File: src/rtl/simple_neuron_if.sv
// Bus bundle for the two-input neuron: operand side (in_valid, pixels,
// weights, bias) and result side (products, total, activation, out_valid).
interface simple_neuron_if #(
    parameter int DATA_W = 20
);
    logic                       in_valid;
    logic signed [DATA_W-1:0]   pixel1;
    logic signed [DATA_W-1:0]   pixel2;
    logic signed [DATA_W-1:0]   weight1;
    logic signed [DATA_W-1:0]   weight2;
    logic signed [DATA_W-1:0]   bias;
    logic signed [2*DATA_W-1:0] product1;
    logic signed [2*DATA_W-1:0] product2;
    logic signed [2*DATA_W-1:0] total;
    logic signed [2*DATA_W-1:0] activation;
    logic                       out_valid;

    // Producer of operands / consumer of results
    modport master (
        output in_valid, pixel1, pixel2, weight1, weight2, bias,
        input  product1, product2, total, activation, out_valid
    );

    // The neuron itself
    modport slave (
        input  in_valid, pixel1, pixel2, weight1, weight2, bias,
        output product1, product2, total, activation, out_valid
    );
endinterface

File: src/rtl/simple_neuron.sv
// Two-input fixed-point perceptron: p1*w1 + p2*w2 + bias, saturated to the
// product width, followed by ReLU. Two register stages: operand capture,
// then result capture. One input set per clock, no backpressure.
module simple_neuron #(
    parameter int DATA_W = 20,
    parameter int FRAC_W = 10
) (
    input logic           clk,
    input logic           rst_n,
    simple_neuron_if.slave bus
);
    localparam int PROD_W = 2 * DATA_W;
    // Two guard bits: sum of three PROD_W-bit signed terms cannot overflow.
    localparam int SUM_W  = PROD_W + 2;

    localparam logic signed [SUM_W-1:0] SAT_MAX = {3'b000, {(PROD_W-1){1'b1}}};
    localparam logic signed [SUM_W-1:0] SAT_MIN = {3'b111, {(PROD_W-1){1'b0}}};

    // Stage-1 operand registers
    logic                     r_valid;
    logic signed [DATA_W-1:0] r_pixel1;
    logic signed [DATA_W-1:0] r_pixel2;
    logic signed [DATA_W-1:0] r_weight1;
    logic signed [DATA_W-1:0] r_weight2;
    logic signed [DATA_W-1:0] r_bias;

    // Stage-2 result registers
    logic                     r_out_valid;
    logic signed [PROD_W-1:0] r_product1;
    logic signed [PROD_W-1:0] r_product2;
    logic signed [PROD_W-1:0] r_total;
    logic signed [PROD_W-1:0] r_activation;

    // Combinational datapath between the stages
    logic signed [PROD_W-1:0] w_pix1_ext;
    logic signed [PROD_W-1:0] w_pix2_ext;
    logic signed [PROD_W-1:0] w_wt1_ext;
    logic signed [PROD_W-1:0] w_wt2_ext;
    logic signed [PROD_W-1:0] w_prod1;
    logic signed [PROD_W-1:0] w_prod2;
    logic signed [PROD_W-1:0] w_bias_al;
    logic signed [SUM_W-1:0]  w_sum;
    logic signed [PROD_W-1:0] w_total;
    logic signed [PROD_W-1:0] w_act;

    // Capture operands; the valid bit always advances so idle cycles become bubbles
    always_ff @(posedge clk or negedge rst_n) begin
        if (!rst_n) begin
            r_valid   <= 1'b0;
            r_pixel1  <= '0;
            r_pixel2  <= '0;
            r_weight1 <= '0;
            r_weight2 <= '0;
            r_bias    <= '0;
        end else begin
            r_valid <= bus.in_valid;
            if (bus.in_valid) begin
                r_pixel1  <= bus.pixel1;
                r_pixel2  <= bus.pixel2;
                r_weight1 <= bus.weight1;
                r_weight2 <= bus.weight2;
                r_bias    <= bus.bias;
            end
        end
    end

    // Sign-extend operands to full product width so the products are exact.
    assign w_pix1_ext = PROD_W'(r_pixel1);
    assign w_pix2_ext = PROD_W'(r_pixel2);
    assign w_wt1_ext  = PROD_W'(r_weight1);
    assign w_wt2_ext  = PROD_W'(r_weight2);
    assign w_prod1    = w_pix1_ext * w_wt1_ext;
    assign w_prod2    = w_pix2_ext * w_wt2_ext;

    // Bias moves from FRAC_W to 2*FRAC_W fractional bits to line up with the products.
    assign w_bias_al  = PROD_W'(r_bias) <<< FRAC_W;

    assign w_sum = SUM_W'(w_prod1) + SUM_W'(w_prod2) + SUM_W'(w_bias_al);

    // Clamp the wide sum into the product range, then apply ReLU
    always_comb begin
        w_total = w_sum[PROD_W-1:0];
        if (w_sum > SAT_MAX) begin
            w_total = SAT_MAX[PROD_W-1:0];
        end else if (w_sum < SAT_MIN) begin
            w_total = SAT_MIN[PROD_W-1:0];
        end
        w_act = '0;
        if (!w_total[PROD_W-1] && (w_total != '0)) begin
            w_act = w_total;
        end
    end

    // Register results; data holds across bubbles, out_valid follows stage-1 valid
    always_ff @(posedge clk or negedge rst_n) begin
        if (!rst_n) begin
            r_out_valid  <= 1'b0;
            r_product1   <= '0;
            r_product2   <= '0;
            r_total      <= '0;
            r_activation <= '0;
        end else begin
            r_out_valid <= r_valid;
            if (r_valid) begin
                r_product1   <= w_prod1;
                r_product2   <= w_prod2;
                r_total      <= w_total;
                r_activation <= w_act;
            end
        end
    end

    assign bus.out_valid  = r_out_valid;
    assign bus.product1   = r_product1;
    assign bus.product2   = r_product2;
    assign bus.total      = r_total;
    assign bus.activation = r_activation;
endmodule

File: src/flat_wrapper.sv
// flat-port wrapper written by rule: the top's interface ports become plain ports
module simple_neuron_flat 
#(
    parameter int DATA_W = 20,
    parameter int FRAC_W = 10
)
  (clk, rst_n, bus_in_valid, bus_pixel1, bus_pixel2, bus_weight1, bus_weight2, bus_bias, bus_product1, bus_product2, bus_total, bus_activation, bus_out_valid);
  simple_neuron_if #(.DATA_W(DATA_W)) bus_i ();
  input logic clk;
  input logic rst_n;
  input wire logic [$bits(bus_i.in_valid)-1:0] bus_in_valid;
  input wire logic [$bits(bus_i.pixel1)-1:0] bus_pixel1;
  input wire logic [$bits(bus_i.pixel2)-1:0] bus_pixel2;
  input wire logic [$bits(bus_i.weight1)-1:0] bus_weight1;
  input wire logic [$bits(bus_i.weight2)-1:0] bus_weight2;
  input wire logic [$bits(bus_i.bias)-1:0] bus_bias;
  output wire logic [$bits(bus_i.product1)-1:0] bus_product1;
  output wire logic [$bits(bus_i.product2)-1:0] bus_product2;
  output wire logic [$bits(bus_i.total)-1:0] bus_total;
  output wire logic [$bits(bus_i.activation)-1:0] bus_activation;
  output wire logic [$bits(bus_i.out_valid)-1:0] bus_out_valid;
  assign bus_i.in_valid = bus_in_valid;
  assign bus_i.pixel1 = bus_pixel1;
  assign bus_i.pixel2 = bus_pixel2;
  assign bus_i.weight1 = bus_weight1;
  assign bus_i.weight2 = bus_weight2;
  assign bus_i.bias = bus_bias;
  assign bus_product1 = bus_i.product1;
  assign bus_product2 = bus_i.product2;
  assign bus_total = bus_i.total;
  assign bus_activation = bus_i.activation;
  assign bus_out_valid = bus_i.out_valid;
  simple_neuron #(.DATA_W(DATA_W), .FRAC_W(FRAC_W)) u_core (.clk(clk), .rst_n(rst_n), .bus(bus_i));
endmodule
File: config.mk
export PLATFORM = asap7
export DESIGN_NAME = simple_neuron_flat
export DESIGN_NICKNAME = d
export VERILOG_FILES = /design/src/rtl/simple_neuron_if.sv /design/src/rtl/simple_neuron.sv /design/src/flat_wrapper.sv
export SDC_FILE = /design/constraint.sdc
export NUM_CORES = 2
export LEC_CHECK = 0
export ABC_CLOCK_PERIOD_IN_PS = 1150
export BUFFER_PORTS_ARGS = -buffer_cell BUFx4_ASAP7_75t_R
export CORE_ASPECT_RATIO = 1.25
export CORE_MARGIN = 0.5
export CORE_UTILIZATION = 45
export CORNER = BC
export CTS_CLUSTER_SIZE = 28
export DETAILED_ROUTE_END_ITERATION = 10
export PLACE_DENSITY = 0.65
export SKIP_CTS_REPAIR_TIMING = 1
export SLEW_MARGIN = 20
export SYNTH_ARGS = -nofsm -noshare
export SYNTH_HDL_FRONTEND = slang
export SYNTH_SLANG_ARGS = --single-unit
export TNS_END_PERCENT = 50
File: constraint.sdc
# times in ps, capacitances in fF
create_clock -name clk -period 1150 [get_ports clk]
set_clock_uncertainty 20 [all_clocks]
set_input_delay 230 -clock clk [delete_from_list [all_inputs] [get_ports clk]]
set_output_delay 230 -clock clk [all_outputs]
set_load 1 [all_outputs]
# [Yosys cells after proc, flatten, opt, wreduce, memory -nomap -nowiden]
# Index checks and enable logic that the tools add are counted.
[totals] output_inout_bits=161 ff_bits=262 elab_cells=23
[op_classes] reduce_logical=3 mux=3 add_sub_neg=2 multipliers=2 order_cmp=2
[op_table] operator="40-bit 2-to-1 mux" count=3
[op_table] operator="20-bit by 20-bit multiplier with 40-bit output" count=2
[op_table] operator="41-bit by 30-bit adder with 42-bit output" count=1
[op_table] operator="42-bit by 40-bit > comparator with 1-bit output (second input constant)" count=1
[op_table] operator="42-bit by 40-bit < comparator with 1-bit output (second input constant)" count=1
[op_table] operator="40-bit by 40-bit adder with 41-bit output" count=1
[op_table] operator="40-bit nonzero test" count=1
[op_table] operator="1-bit logical AND" count=1
[op_table] operator="1-bit logical NOT" count=1

# [Logic depth before layout (Yosys ltp)]
[depth] word_depth=9 ltp_mapped=50

# [Least setup slack after synthesis]
# Ideal clock, no wire load.
[synth_path] kind="register to register" start="register u_core.r_weight1[2]" end="register u_core.r_activation[33] (netlist: u_core.bus.activation[33])" period_less_slack_ps=1224.8 slack_ps=-74.8 required_time_ps=1124.7 arrival_ps=1199.5 stages_incl_launch_ff=51 cell_sequence="DFFASRHQNx1 -> BUFx2 -> BUFx2 -> BUFx2 -> NOR2x1 -> FAx1 -> INVx1 -> FAx1 -> INVx1 -> FAx1 -> INVx1 -> FAx1 -> INVx1 -> FAx1 -> INVx1 -> FAx1 -> INVx1 -> FAx1 -> [15 not listed] -> XNOR2x2 -> FAx1 -> XOR2x2 -> NAND2x1 -> OA21x2 -> MAJx2 -> MAJx2 -> MAJx2 -> AO21x1 -> OAI21x1 -> NOR3x1 -> AO21x1 -> OR4x1 -> OA21x2 -> BUFx6f -> BUFx6f -> AO21x1 -> AO22x2"
[synth_between] elab_chain_cells=9
[synth_rtl] item="start, declared" line_no="simple_neuron.sv:23" source="logic signed [DATA_W-1:0] r_weight1;"
[synth_rtl] item="start signal, assigned" line_no="simple_neuron.sv:60" source="r_weight1 <= bus.weight1;"
[synth_rtl] item="20-bit by 20-bit multiplier with 40-bit output *" line_no="simple_neuron.sv:72" source="assign w_prod1 = w_pix1_ext * w_wt1_ext;"
[synth_rtl] item="via u_core.w_prod1[34]" line_no="simple_neuron.sv:39" source="logic signed [PROD_W-1:0] w_prod1;"
[synth_rtl] item="40-bit by 40-bit adder with 41-bit output *" line_no="simple_neuron.sv:78" source="assign w_sum = SUM_W'(w_prod1) + SUM_W'(w_prod2) + SUM_W'(w_bias_al);"
[synth_rtl] item="41-bit by 30-bit adder with 42-bit output *" line_no="simple_neuron.sv:78"
[synth_rtl] item="42-bit by 40-bit < comparator with 1-bit output" line_no="simple_neuron.sv:85" source="end else if (w_sum < SAT_MIN) begin"
[synth_rtl] item="40-bit 2-to-1 mux" line_no="simple_neuron.sv:85"
[synth_rtl] item="40-bit 2-to-1 mux *" line_no="simple_neuron.sv:83" source="if (w_sum > SAT_MAX) begin"
[synth_rtl] item="40-bit nonzero test or 1-bit logical NOT (tied branches)" line_no="simple_neuron.sv:89" source="if (!w_total[PROD_W-1] && (w_total != '0)) begin"
[synth_rtl] item="1-bit logical AND" line_no="simple_neuron.sv:89"
[synth_rtl] item="40-bit 2-to-1 mux *" line_no="simple_neuron.sv:89"
[synth_rtl] item="end signal, assigned" line_no="simple_neuron.sv:108" source="r_activation <= w_act;"
[synth_rtl] item="end, declared" line_no="simple_neuron.sv:32" source="logic signed [PROD_W-1:0] r_activation;"
# Mark *: on every way through the listed nets, which the timed path passes. The rest lies on a longest branch.
# A chain may end at the register's enable or synchronous reset.

# [Worst setup path after layout]
[layout_path] start="register u_core.r_weight1[2]" end="register u_core.r_activation[8] (netlist: u_core.bus.activation[8])"
# Same word-level chain as after synthesis.

==> run summary <==
Along the worst path, the maximum fanout reaches 17. After detailed routing, the M4 layer carries 1.59 mm of wire. Routability-driven placement finished with a final weighted congestion of 0.593. The final worst-path setup slack was -24.6 ps; the layout overhead on the synthesized area was 9.72%. The post-detailed-routing wire length was 14.7 mm. The clock insertion delay at the later pin of the skew report was 76 ps; the number of hold violations in the final report was 0.

The path class of the tightest hold or removal check is reg2reg. The cell area after synthesis was 645 um2; the count of TritonRoute iterations in the first routing pass was 4. The run gives 4.78 mm as the length of routed wiring on M2. The worst setup path is captured at a register. The detailed router placed 43.6k vias in this run.

Width of the chip: 34.9 um. Clock tree synthesis inserted a total of 18 buffers. The critical path crosses 47 cells after its start point. The share of flip-flops with an asynchronous set or reset is 1.00, and the number of nets with antenna violations after detailed routing is 0. The total routing usage reported by global routing was 0.120. CTS placed an instance of BUFx8_ASAP7_75t_R at the clock tree root. Grouping stages by cell kind, the critical path spends the most delay in adder cells. The run finished, with violations left. Class of the most critical setup path: reg2reg. Leaving out fill and tap cells, the most frequent cell in the layout is INVx1_ASAP7_75t_R. The tools report the residual overflow from global routing as 0. At the end of the flow, the number of nets in the layout was 7,101. In this run the critical register-to-register path is captured at u_core.bus.activation[8]. Derived from the worst setup path, the maximum achievable clock frequency is 851 MHz. Number of H-tree branching levels: 1. The number of buffers and inverters on the critical path is 7, and the largest stage delay on the critical path is 53 ps. The wire length per cell was 2.23 um.

Fraction of final layout cells with drive strength greater than 1: 0.273. The floorplan die area came out at 1510 um2. Post-synthesis cell count: 5,664. The run gives 0.497 as the fraction of the core area covered by cells at the end of the flow.

The post-CTS clock slew at the launch and capture registers of the worst setup and hold paths works out to 15 ps. For the max capacitance violation total, the log shows 0. A synthesized cell averages 0.114 um2.

The filler cell count in the final layout is 7,678. The data required time of the critical path is 1196 ps, and the antenna cell count is 0. After detailed routing, the number of vias per cell comes to 6.63. Entering global routing, the biggest net connects 134 pins. TritonCTS built the clock tree. Setup violations remaining at the end of the flow were counted as 78.

The proportion of synthesized chip area in sequential cells is 0.153. After detailed routing, the number of remaining DRC violations is 0. Tracing the worst setup path back leads to its startpoint at u_core.r_weight1[2]. The count of standard-cell rows was 156. The amount of wire on M3 after detailed routing was 8.07 mm; the number of clock sinks was 261. Setup repair after global routing could not meet its margin everywhere. The most used cell along the critical path is FAx1_ASAP7_75t_R. The checks that failed: negative setup slack. The share of the clock period used by the worst path after layout was 1.02. The launch point of the worst reg-to-reg path is u_core.r_weight1[2]. Counting along the longest clock path gives a buffer depth of 3. The netlist uses 47 different library cells. STA classifies the critical path startpoint as a register.

The initial cell density of the core is 0.453. Data arrives at the worst endpoint at 1220 ps. For the pin with the worst max-slew slack, the measured transition is 222 ps.

The via count of the first global-routing pass came out at 42.6k. The tools report the slack of the worst reg-to-reg path as -25 ps. The cell with the biggest individual delay on the critical path was DFFASRHQNx1_ASAP7_75t_R. The top-level I/O count came out at 264. Termination of the worst setup path: u_core.bus.activation[8]. The warning count from the yosys run was 1; the detailed placer's ending HPWL was 12.7 mm. The first global-routing pass estimated 23.1 mm of wire.

The starting DRC count in detailed routing is 1,125. The post-route minimum period is 1175 ps, and the worst slew margin relative to its limit is 0.306. The most common flop cell mapped by yosys is DFFASRHQNx1_ASAP7_75t_R. For the worst flop-to-flop path, the logic depth is 47. Port buffering added 262 buffers. The post-synthesis register bit count is 261. Total count of max-transition violations in the final report: 0. The floorplan step set the die height to 43.3 um.

For the area of the core, the log shows 1420 um2. In the layout the commonest cells are INVx1_ASAP7_75t_R, NOR2x1_ASAP7_75t_R, FAx1_ASAP7_75t_R, XNOR2x2_ASAP7_75t_R.
## metrics by stage
stage	setup TNS, ps	hold WS [ps]	setup WS [ps]	area [um2]	cells
floorplan	-998	16.3	-21.6	657	5924
global placement	-3583	17.9	-50.0	695	6504
detailed placement	-3747	18.7	-52.7	695	6504
CTS	-4407	18.9	-61.5	702	6536
global route	-4273	19.6	-60.0	707	6585
finish	-1503	18.8	-24.6	707	6585
## synthesized netlist by cell type, drive strengths merged, types with 145 or more instances
cell,count,share of area
AND2,164,0.022
AO21,235,0.032
BUF,288,0.033
DFFASRHQN,261,0.15
FA,816,0.26
INV,1614,0.11
MAJ,145,0.030
NAND2,187,0.025
NOR2,865,0.12
OA21,152,0.024
OR2,161,0.022
XNOR2,273,0.068
XOR2,185,0.046
## per-layer routing
metal  vias to the layer above  GRT usage  share of wire
M7                           -          0              0
M6                           0          0              0
M5                           2     0.0139          0.018
M4                         220     0.0241           0.11
M3                        2350      0.272           0.55
M2                       25700      0.268           0.32
M1                       15300          -              -
## cells by family (layout without fill, tap and decap cells)
group                      Yosys count  count (layout)  synth area share
AOI/OAI and AO/OA                  555             557            0.0928
xor gates and xnor gates           458             458             0.114
adders and majority gates          961             961             0.288
buffers and inverters             1902            2170             0.143
DFF                                261             261             0.153
other                                2             262          0.000136
and+or+nand+nor                   1525            1525             0.209
## flip-flops by register name, summed over array words and instances (netlist names)
| name | cells |
|---|---|
| u_core.r_bias | 20 |
| u_core.bus.product2 | 40 |
| u_core.r_pixel1 | 20 |
| u_core.r_valid | 1 |
| u_core.bus.product1 | 40 |
| u_core.bus.total | 40 |
| u_core.bus.activation | 39 |
| u_core.bus.out_valid | 1 |
| u_core.r_weight2 | 20 |
| u_core.r_pixel2 | 20 |
| u_core.r_weight1 | 20 |
## layout make-up
class                           instances  area [um2]  share of cell area
Inverter                             1614        70.6              0.0998
Sequential cell                       261        98.9               0.140
Tap cell                              391        11.4              0.0161
Clock inverter                         11        1.78             0.00251
Clock buffer                           21        5.66             0.00800
Timing Repair Buffer                  524        53.5              0.0756
Multi-Input combinational cell       3501         454               0.642
Tie cell                              262        11.5              0.0162
## how the worst min path moves through the flow
stage / endpoint / cells after the start / from
after floorplan: u_core.bus.activation[35] / 1 / u_core.bus.activation[35]
after global placement: u_core.bus.activation[35] / 1 / u_core.bus.activation[35]
after detailed placement: u_core.bus.activation[35] / 1 / u_core.bus.activation[35]
after CTS: u_core.bus.activation[35] / 1 / u_core.bus.activation[35]
after global routing: u_core.bus.activation[35] / 1 / u_core.bus.activation[35]
final: u_core.bus.activation[35] / 1 / u_core.bus.activation[35]
Power is not shown: default switching activity piles up to over one toggle a cycle in this logic, so the estimate is an artifact.
